--- config.mk ---
export PLATFORM = asap7
export DESIGN_NAME = alu_issue_stage
export DESIGN_NICKNAME = d
export VERILOG_FILES = /design/src/rtl/alu_issue_stage.sv
export SDC_FILE = /design/constraint.sdc
export NUM_CORES = 1
export LEC_CHECK = 0
export ABC_AREA = 1
export BUFFER_PORTS_ARGS = -buffer_cell BUFx4_ASAP7_75t_R
export CORE_ASPECT_RATIO = 0.9
export CORE_MARGIN = 1
export CORE_UTILIZATION = 51
export CORNER = BC
export DETAILED_ROUTE_END_ITERATION = 10
export PLACE_DENSITY = 0.83
export REMOVE_ABC_BUFFERS = 1
export SYNTH_ARGS = -nofsm -noshare
export SYNTH_HDL_FRONTEND = slang
export SYNTH_SLANG_ARGS = --single-unit
--- constraint.sdc ---
# times in ps, capacitances in fF
create_clock -name clk -period 175 [get_ports clk]
set_input_delay 26.25 -clock clk [delete_from_list [all_inputs] [get_ports clk]]
set_output_delay 26.25 -clock clk [all_outputs]
set_load 0.5 [all_outputs]
--- src/rtl/alu_issue_stage.sv ---
// alu_issue_stage: registers one ALU command, holds its operands stable for
// SETTLE_CYCLES clocks, then captures the ALU outputs and presents them
// downstream with a valid/ready handshake.
// Optional feature: define ALU_ISSUE_STATS_EN to enable the ops_done counter;
// without it ops_done is tied to zero.
module alu_issue_stage #(
  parameter int unsigned SETTLE_CYCLES = 2
) (
  input  logic        clk,
  input  logic        reset,
  input  logic        in_valid,
  output logic        in_ready,
  input  logic [2:0]  in_cmd,
  input  logic [31:0] in_a,
  input  logic [31:0] in_b,
  output logic [31:0] alu_a,
  output logic [31:0] alu_b,
  output logic [2:0]  alu_cmd,
  input  logic [31:0] alu_result,
  input  logic        alu_carryout,
  input  logic        alu_zero,
  input  logic        alu_overflow,
  output logic        out_valid,
  input  logic        out_ready,
  output logic [31:0] out_result,
  output logic        out_carryout,
  output logic        out_zero,
  output logic        out_overflow,
  output logic [2:0]  out_cmd,
  output logic [15:0] ops_done
);

  typedef enum logic [1:0] {IDLE, SETTLE, HOLD} state_t;

  state_t     state;
  logic [3:0] cnt;
  logic       arith_cmd;

  // Only ADD (0) and SUB (1) produce meaningful carry/overflow flags.
  assign arith_cmd = (alu_cmd[2:1] == 2'b00);

  // Issue FSM: accept in IDLE, wait out the settle time, hold result until taken.
  always_ff @(posedge clk) begin
    if (reset) begin
      state        <= IDLE;
      cnt          <= '0;
      in_ready     <= 1'b1;
      alu_a        <= '0;
      alu_b        <= '0;
      alu_cmd      <= '0;
      out_valid    <= 1'b0;
      out_result   <= '0;
      out_carryout <= 1'b0;
      out_zero     <= 1'b0;
      out_overflow <= 1'b0;
      out_cmd      <= '0;
    end else begin
      case (state)
        IDLE: begin
          if (in_valid && in_ready) begin
            alu_a    <= in_a;
            alu_b    <= in_b;
            alu_cmd  <= in_cmd;
            cnt      <= 4'(SETTLE_CYCLES);
            in_ready <= 1'b0;
            state    <= SETTLE;
          end
        end
        SETTLE: begin
          cnt <= cnt - 4'd1;
          if (cnt == 4'd1) begin
            out_result   <= alu_result;
            out_zero     <= alu_zero;
            out_carryout <= arith_cmd ? alu_carryout : 1'b0;
            out_overflow <= arith_cmd ? alu_overflow : 1'b0;
            out_cmd      <= alu_cmd;
            out_valid    <= 1'b1;
            state        <= HOLD;
          end
        end
        HOLD: begin
          // in_ready rises only after this edge, so no command can be
          // accepted in the same cycle the result is consumed.
          if (out_ready) begin
            out_valid <= 1'b0;
            in_ready  <= 1'b1;
            state     <= IDLE;
          end
        end
        default: begin
          state     <= IDLE;
          in_ready  <= 1'b1;
          out_valid <= 1'b0;
        end
      endcase
    end
  end

`ifdef ALU_ISSUE_STATS_EN
  // Count consumed results, saturating at all-ones.
  always_ff @(posedge clk) begin
    if (reset) begin
      ops_done <= '0;
    end else if (out_valid && out_ready && (ops_done != '1)) begin
      ops_done <= ops_done + 16'd1;
    end
  end
`else
  assign ops_done = '0;
`endif

endmodule
* After elaboration in Yosys (flattened, before gate mapping)
Index checks and enable logic that the tools add are counted.
Operators by class: bitwise gates (word level) 2, mux-type cells 14, add/subtract/negate cells 1, reductions and logical operators 10, equality and inequality tests 6
Operators with widths (count):
- 3-bit AND reduction | 3
- 4-bit case mux with 2 select lines | 1
- 1-bit two-way mux | 6
- 2-bit two-way mux | 3
- 2-bit != test, second input constant | 3
- 1-bit case mux with 3 select lines | 2
- 2-bit case mux with 3 select lines | 1
- 2-bit AND reduction | 3
- 4-bit by 1-bit == test with 1-bit output, second input constant | 1
- 2-bit logical NOT | 2
- 4-bit two-way mux | 1
- 4-bit by 1-bit subtractor with 4-bit output, second input constant | 1
- 2-bit by 1-bit == test with 1-bit output, second input constant | 1
- 2-bit == test, second input constant | 1
- 1-bit inverter | 2
- 2-bit nonzero test | 1
- 1-bit logical AND | 1
Storage, ports and cells: input bits 106, flip-flop bits (word level) 113, word-level logic and storage cells 45, output and inout port bits 123

* Depth between registers and ports, before layout
Gate-level depths: netlist (run 1).
depth in word-level cells 3, mapped depth 8, mapped depth without buffers 6

* Least setup slack after synthesis (run 1)
Ideal clock, no wire load.
path kind flip-flop to flip-flop, start register state[1], end register out_result[25], data required time 159.7 ps, buffers on the path 2, stages on the path, launching flop included 8, setup time 15.3 ps, period minus slack after synthesis 165.2 ps, path slack 9.8 ps, arrival 150.0 ps, path through DFFHQNx1 > INVx3 > NOR2x2 > NAND2x2 > BUFx12f > BUFx12f > OAI21x1 > NOR2x2
On the way: cells in the longest elaborated chain, start to end 2
Ends and longest elaborated chain:
- start, declared | line 35 | state_t state;
- start signal, assigned | line 45 | state <= IDLE;
- start signal, assigned | line 66 | state <= SETTLE;
- start signal, assigned | line 78 | state <= HOLD;
- 2-bit by 1-bit == test with 1-bit output | line 58 | case (state)
- 2-bit AND reduction (no source line)
- end signal, assigned | line 72 | out_result <= alu_result;
- end, declared | line 25 | output logic [31:0] out_result,
No other way between the ends. A chain may end at the register's enable or synchronous reset.

* Worst setup path in the final report (run 1)
start register cnt[0], end register out_result[1]
On the way: cells in the longest elaborated chain, start to end 2
Ends and longest elaborated chain:
- start, declared | line 36 | logic [3:0] cnt;
- start signal, assigned | line 64 | cnt <= 4'(SETTLE_CYCLES);
- start signal, assigned | line 70 | cnt <= cnt - 4'd1;
- 4-bit by 1-bit == test with 1-bit output | line 71 | if (cnt == 4'd1) begin
- 2-bit AND reduction (no source line)
No other way between the ends.

==> impl_metrics.ini, run 1 <==
[outcome]
outcome = finished, final reports clean

[worst_setup_path]
required_ps = 225
crit_cells = 7
r2r-start = cnt[0]$_SDFFE_PP0P_
cp_slowest_cell = DFFHQNx1
reg2reg_depth = 7
r2r_setup_slack_ps = 8
crit_arrival_ps = 217
crit_fanout = 28
critPathMaxStageDelay_ps = 45
crit_chain = INVx4, NAND2x2, NOR2x2, NAND2x2, BUFx6f, AND2x2, NOR2x2
crit_family = simple AND/OR/NAND/NOR gates
startpoint = cnt[0]$_SDFFE_PP0P_
critical_path_class = reg2reg
crit_buf_inv = 2
worst_setup_path_start_kind = flop
crit_path_end_kind = flop

[pwr]
power_density_nw_per_um2 = 27000
irDropWorstVdd_uv = 11200
p_total_w = 0.00318
p_leak_nw = 73.4

[floorplan]
dieArea_sq_um = 202
die_w_um = 14.9
core_area_sq_um = 146
die_y_um = 13.6
fp-row-count = 42
top_level_ports = 229
initial_core_util_pct = 52.2

[cts]
clkLatencyLatePin_ps = 60
cts.sinks = 113
clk_path_buf_depth = 2
cts_tree = done
cts_buffers = 17
htree_levels = 4
clkTransAtPathRegs_ps = 10
cts_root_buf = BUFx4

[synthesis]
yosysTopAreaCellShare_pct = 43.3
synth.most_common_cell = INVx1
ys.flop_type = DFFHQNx1
synth_common_cells = 116 x INVx1, 113 x DFFHQNx1, 76 x AOI21x1
syn-cell-area_sq_um = 76.1
syn_inst = 570
ys_seq_elements = 113
yosysWarningCount = 1
syn_avg_cell_area_sq_um = 0.134
async_flop_share_pct = 0
netlist-cell-type-count = 25
ys_seq_area_share_pct = 43.3
synth.area.top_cells = DFFHQNx1 43%, AOI21x1 12%, OA21x2 9.3%
yosysTopAreaCell = DFFHQNx1

[sta]
period_share_pct = 95.4
final_hold_viol_count = 0
rsz0062_at_grt = no
whs_ps = 3.04
finalSetupViolations = 0
setup_tns_ps = 0
postLayoutSetupSlackWorst_ps = 8.09
worst_pin_slew_ps = 93.7
fin_crit_ps = 167
relSlewSlack_pct = 70.7
fin_skew_ps = 3.33
fmax_mhz = 5990
slew_violations = 0

[placement]
place_hpwl_um = 1270
dp.cells = 849
place_congestion = 0.591
place_ws_ps = 10.2
io_buffer_count = 212

[grt]
track_usage_pct = 11.8
grt_max_degree = 41
grt_pass1_wl_um = 3050
grt-ovfl-total = 0
grt_pass1_vias = 6454

[route]
ant_nets = 0
wl_um = 1950
drt-vias-per-instance = 5.91
drt_pass1_iterations = 4
post-route-drc-count = 0
num_vias = 6394
drt_iter0_drc = 85
wl_per_cell_um = 1.80

[worst_hold_path]
hold_path_depth = 4
hp-start = alu_carryout
hold_class = in2reg

[cells_and_area]
area_growth_pct = 54.5
stdcell_count = 1082
layout-drive-gt1-share_pct = 62.2
diodes = 0
nNetsFinal = 1092

[run]
maxCapViolCount = 0
metrics by stage:
| stage | instance area, sq um | util [%] |
|---|---|---|
| final | 118 | 80.7 |
| after global routing | 118 | 80.7 |
| after floorplan | 71.0 | - |
| after CTS | 116 | 79.5 |
| after global placement | 97.4 | 66.8 |
| after detailed placement | 97.4 | 66.8 |
final timing paths:
kind / to
worst min register to register: out_valid$_SDFFE_PP0P_
worst max-delay path: out_result[1]$_SDFFE_PP0P_
worst max register to register: out_result[1]$_SDFFE_PP0P_
worst min-delay path: out_carryout$_SDFFE_PP0P_
sequential cells by signal (all words and copies together), names as in the netlist:
name,count
alu_b,32
alu_a,32
in_ready,1
out_valid,1
out_cmd,3
out_result,32
out_carryout,1
state,2
cnt,4
alu_cmd,3
out_overflow,1
out_zero,1
kinds of logic (layout without fill, tap and decap cells):
kind of cell	Yosys count	after routing	share of synthesized area (%)
compound gates	188	188	27.4
other cells	1	16	0.0575
buf+inv	170	583	14.4
flops	113	113	43.3
simple gates	98	98	14.9
power breakdown:
part / total [W] / switching (W) / internal, W
Clock: 0.00123 / 0.000400 / 0.000833
Sequential: 0.00118 / 0.0000720 / 0.00111
Combinational: 0.000764 / 0.000311 / 0.000453
Total: 0.00318 / 0.000783 / 0.00240
area by class of cell:
type / instances / area (sq um)
Inverter: 118 / 5.26
Timing Repair Buffer: 434 / 38.6
Clock inverter: 1 / 0.0729
Fill cell: 524 / 28.1
Sequential cell: 113 / 33.0
Tap cell: 84 / 2.45
Multi-Input combinational cell: 286 / 32.2
Tie cell: 16 / 0.700
Clock buffer: 30 / 5.37
worst register-to-register path: stages, from the launching register on:
cell	delay [ps]
DFFHQNx1	45
INVx4	11
NAND2x2	8
NOR2x2	15
NAND2x2	13
BUFx6f	21
AND2x2	37
NOR2x2	7
layout by cell type, fill, tap and decap left out, types with 3 or more instances in the layout:
cell and n:
NAND2x1 6, BUFx12 6, BUFx6f 8, AND2x2 38, OA21x2 69, BUFx3 14, BUFx10 16, DFFHQNx1 113
TIELOx1 16, AND3x1 3, NOR2x1 3, OAI21x1 40, BUFx2 205, NOR2x2 38, AOI21x1 76, INVx1 114
BUFx4 213, AO21x1 3, NAND2x2 6
timing repair:
item                                   CTS  global route
gates resized for setup                  0             1
setup endpoints to repair                0             2
endpoints found under the hold margin  100            11
setup buffers                            0             2
hold buffers                           178            22
per-layer routing:
metal	up-vias	global-route usage, %	routed length, um	part of all wire (%)
M7	-	0	0	0
M6	0	0	0	0
M5	0	4.57	92	4.7
M4	114	7.20	260	13
M3	463	23.4	934	48
M2	3258	22.8	660	34
M1	2559	-	-	-
No activity file was read; power rests on OpenSTA's default activity.
==> inputs of run 2 (changes only) <==
Settings changed: PLACE_DENSITY 0.83 to 0.89.
==> run 2 against run 1 <==
Compared with the run above:
- worst hold slack worse by 0.70 ps
- total power up 0.16%
- design area is 0.50% higher
- fmax down 1.9%
- combinational power up 3.3%
- highest routed layer unchanged
==> impl_metrics.ini, run 2 (same netlist as run 1, synthesis figures left out) <==
[outcome]
outcome = finished, final reports clean

[worst_setup_path]
crit_fanout = 38
required_ps = 225
critical_path_class = reg2reg
worst_setup_path_start_kind = flop
cp_slowest_cell = DFFHQNx2
crit_arrival_ps = 221
critPathMaxStageDelay_ps = 50
crit_path_end_kind = flop
crit_chain = AND2x2, NAND2x2, BUFx24, OA21x2
reg2reg_depth = 4

[route]
wl_um = 2110
top_layer_used = M5
drt_iter0_drc = 102
route.m3.wl_um = 1040
drt-m2-wl_um = 711
drt-vias-per-instance = 6.06
drt_pass1_iterations = 4
ant_nets = 0
num_vias = 6546
wl_m4_um = 286
post-route-drc-count = 0
wl_per_cell_um = 1.95

[cells_and_area]
layout_common_cells = 213 x BUFx4, 204 x BUFx2, 115 x INVx1, 112 x DFFHQNx1, 76 x AOI21x1
layout.cells.most_common = BUFx4
nNetsFinal = 1093
layout-drive-gt1-share_pct = 62.2
diodes = 0
area_growth_pct = 55.3
top_regs = alu_a: 32 flops, alu_b: 32 flops, out_result: 32 flops

[pwr]
p_comb_share_pct = 24.7
p_sw_share_pct = 25.0
p_int_w = 0.00239
p_leak_nw = 74.5
p_total_w = 0.00319
switching_power_w = 0.000798
power_density_nw_per_um2 = 27000
irDropWorstVdd_uv = 14800
seqPwrFrac_pct = 37.2
clockPowerShare_pct = 38.0

[sta]
period_share_pct = 97.2
final_hold_viol_count = 0
worst_pin_slew_ps = 112
relSlewSlack_pct = 65.0
slew_violations = 0
setup_tns_ps = 0
fin_skew_ps = 3.93
fin_crit_ps = 170
fmax_mhz = 5880
finalSetupViolations = 0
rsz0062_at_grt = no

[run]
maxCapViolCount = 0

[cts]
cts.sinks = 113
clkLatencyLatePin_ps = 61
clk_path_buf_depth = 2
clkTransAtPathRegs_ps = 10
htree_levels = 4
cts_tree = done
cts_root_buf = BUFx4
cts_buffers = 17

[worst_hold_path]
hold_class = in2reg
hold_path_depth = 4

[grt]
grt_max_degree = 40
grt_pass1_wl_um = 3230
grt-ovfl-total = 0
grt_pass1_vias = 6429
track_usage_pct = 12.5

[floorplan]
core_area_sq_um = 146
die_y_um = 13.6
top_level_ports = 229
initial_core_util_pct = 52.2
fp-row-count = 42
die_w_um = 14.9
dieArea_sq_um = 202

[placement]
io_buffer_count = 212
place_hpwl_um = 1280
place_congestion = 0.577
## run 2: cell types whose count changed in the layout (fill, tap and decap cells not counted), sizes merged
cell and delta:
INV +1, BUF -2
## run 2: metrics by stage
stage	hold WS [ps]	cell area [sq um]	setup slack, ps	std cells	utilization [%]
4_1_cts	-13.8	116	2.23	1054	79.7
3_3_place_gp	47.0	98.1	8.39	849	67.3
5_1_grt	1.68	118	0.463	1081	81.1
6_report	2.34	118	4.87	1081	81.1
2_1_floorplan	21.0	71.0	-287	533	-
3_5_place_dp	47.7	98.1	5.56	849	67.3
## run 2: power by group through the flow
| stage | sequential, W | clock [W] | combinational [W] |
|---|---|---|---|
| 2_1_floorplan | 0.00120 | 0 | 0.000411 |
| 3_3_place_gp | 0.00121 | 0 | 0.000659 |
| 3_5_place_dp | 0.00121 | 0 | 0.000668 |
| 4_1_cts | 0.00118 | 0.00121 | 0.000756 |
| 5_1_grt | 0.00119 | 0.00125 | 0.000818 |
| 6_report | 0.00119 | 0.00121 | 0.000789 |
## run 2: path summary, 6_finish.rpt
| path | endpoint | slack (ps) | from |
|---|---|---|---|
| worst max-delay path | alu_a[16]$_SDFFE_PP0P_ | 5 | state[1]$_SDFFE_PP0P_ |
| worst min-delay path | out_carryout$_SDFFE_PP0P_ | 2 | alu_carryout |
| worst max register to register | alu_a[16]$_SDFFE_PP0P_ | 5 | state[1]$_SDFFE_PP0P_ |
| worst min register to register | alu_b[18]$_SDFFE_PP0P_ | 49 | alu_b[18]$_SDFFE_PP0P_ |
## run 2: metal layers
metal  GRT usage (%)  vias to the layer above
M7                 0                        -
M6                 0                        0
M5              3.23                        0
M4              7.33                       93
M3              25.3                      525
M2              25.2                     3369
M1                 -                     2559
## run 2: cell type report
| class | count | area, sq um |
|---|---|---|
| clock buffer | 27 | 5.10 |
| clock inverter | 2 | 0.146 |
| fill | 496 | 27.5 |
| inverter | 118 | 5.25 |
| multi-input combinational | 286 | 32.2 |
| sequential | 113 | 33.0 |
| tap | 84 | 2.45 |
| tie | 16 | 0.700 |
| timing repair buffer | 435 | 39.4 |
## run 2: repair_timing
action	CTS	global route
hold endpoints to repair	100	13
hold buffers	176	25
resized for setup	0	1
setup endpoints to repair	0	5
setup buffers	0	2
## run 2: worst max-delay path: cells and delay by family, from the launching register on
family	cells	cell delay [ps]
AOI/OAI and AO/OA	1	22
and+or+nand+nor	2	45
buffers and inverters	1	29
DFF	1	50
==> inputs of run 3 (changes only) <==
Settings changed: ABC_AREA 1 to default, CORE_UTILIZATION 51 to 49, PLACE_DENSITY 0.89 to 0.88.
==> run 3 against run 2 <==
Compared with the run above:
- core utilization decreased by 5.3 points
- die area decreased by 6.7%
- critical endpoint is now alu_a[8]$_SDFFE_PP0P_
- worst setup slack got worse by 3.1 ps
==> impl_metrics.ini, run 3 <==
[outcome]
outcome = finished, final reports clean

[route]
route.m3.wl_um = 886
wl_um = 1930
num_vias = 6046
wl_per_cell_um = 2.11
wl_m4_um = 299
ant_nets = 0
drt_pass1_iterations = 4
drt-m2-wl_um = 656
drt-vias-per-instance = 6.63
drt_iter0_drc = 175
post-route-drc-count = 0

[cts]
clkTransAtPathRegs_ps = 10
htree_levels = 4
clkLatencyLatePin_ps = 60
cts_buffers = 17
clk_path_buf_depth = 2
cts_root_buf = BUFx4
cts_tree = done
cts.sinks = 113

[cells_and_area]
layout_common_cells = 215 x BUFx4, 113 x DFFHQNx1, 111 x INVx1, 106 x OA211x2, 76 x BUFx2
layout-drive-gt1-share_pct = 59.6
stdcell_area_sq_um = 101
top_regs = alu_a: 32 flops, alu_b: 32 flops, out_result: 32 flops
layout.cells.most_common = BUFx4
area_growth_pct = 49.4
nNetsFinal = 928
diodes = 0
finalCoreUtilization_pct = 75.8
stdcell_count = 912

[synthesis]
yosysTopAreaCellShare_pct = 48.9
syn_avg_cell_area_sq_um = 0.127
synth.area.top_cells = DFFHQNx1 49%, OA211x2 18%, AO21x1 9.6%
ys_seq_area_share_pct = 48.9
ys_seq_elements = 113
syn-cell-area_sq_um = 67.4
ys.flop_type = DFFHQNx1
synth_common_cells = 113 x DFFHQNx1, 113 x INVx1, 106 x OA211x2
yosysTopAreaCell = DFFHQNx1
syn_inst = 532
netlist-cell-type-count = 21
yosysWarningCount = 1
async_flop_share_pct = 0

[worst_setup_path]
r2r_setup_slack_ps = 2
crit_fanout = 25
crit_path_end_kind = flop
crit_arrival_ps = 229
required_ps = 231
worst_setup_path_start_kind = flop
critical_path_class = reg2reg

[sta]
fin_crit_ps = 173
relSlewSlack_pct = 82.0
finalSetupViolations = 0
period_share_pct = 99.0
fin_skew_ps = 3.21
slew_violations = 0
final_hold_viol_count = 0
rsz0062_at_grt = no
worst_pin_slew_ps = 57.7
fmax_mhz = 5770
postLayoutSetupSlackWorst_ps = 1.76

[pwr]
p_total_w = 0.00282
power_density_nw_per_um2 = 28000
irDropWorstVdd_uv = 11400
p_leak_nw = 68.0

[placement]
place_congestion = 0.601
placed_area_sq_um = 90.4
io_buffer_count = 212
place_ws_ps = 0.208
dp.cells = 805
place_hpwl_um = 1300

[grt]
grt_pass1_vias = 5874
grt_pass1_wl_um = 2960
track_usage_pct = 12.3
grt-ovfl-total = 0
grt_max_degree = 56

[floorplan]
top_level_ports = 229
dieArea_sq_um = 189
die_w_um = 14.4
initial_core_util_pct = 50.7
die_y_um = 13.1
fp-row-count = 40
core_area_sq_um = 133

[worst_hold_path]
hold_class = in2reg

[run]
maxCapViolCount = 0
run 3: what timing repair did:
action | in CTS | in global routing
setup buffers | 3 | 0
hold endpoints to repair | 73 | 2
cloned | 2 | 0
hold buffers | 72 | 2
setup endpoints to repair | 1 | 41
gates resized for setup | 4 | 2
run 3: final timing paths:
kind	startpoint	cells after the start	endpoint
hold / removal	in_b[23]	3	alu_b[23]$_SDFFE_PP0P_
setup / recovery	in_ready$_SDFFE_PP1P_	6	alu_a[8]$_SDFFE_PP0P_
setup reg to reg	in_ready$_SDFFE_PP1P_	6	alu_a[8]$_SDFFE_PP0P_
hold reg to reg	cnt[3]$_SDFFE_PP0P_	2	cnt[3]$_SDFFE_PP0P_
run 3: cell families (layout without fill, tap and decap cells):
group,after synthesis,in the layout,synth area share [%]
buf+inv,173,458,14.3
other cells,1,16,0.0649
simple gates,57,57,7.59
flops,113,113,48.9
compound gates,188,188,29.2
run 3: report_power, final:
part	internal [W]	total (W)	switching, W	leakage, nW
Clock	0.000671	0.00107	0.000402	4.15
Combinational	0.000395	0.000628	0.000232	45.5
Sequential	0.00109	0.00112	0.0000285	18.4
run 3: cell type report:
class	instances	area, sq um
tie cells	16	0.700
well taps	80	2.33
multi-input cells	245	24.9
fillers	571	32.2
repair buffers	315	30.2
clock inverters	4	0.292
flip-flops and latches	113	33.0
clock buffers	25	4.33
inverters	114	5.04
run 3: worst max-delay path, stage by stage (launching register included):
cell and delay (ps):
DFFHQNx1 41, INVx2 11, BUFx3 16, BUFx3 16
BUFx4 31, AO21x1 22, OA211x2 25
run 3: per-layer routing:
layer	up-vias	track usage, %	part of all wire (%)
M1	2311	-	-
M2	3110	25.1	34
M3	517	23.2	46
M4	108	7.80	16
M5	0	4.38	4.5
M6	0	0	0
M7	-	0	0
run 3: metrics by stage:
step	hold WS [ps]	TNS (ps)
detailed placement	42.3	0
CTS	1.56	0
floorplan	21.0	-19292
global placement	42.2	0
finish	2.93	0
global route	0.179	0
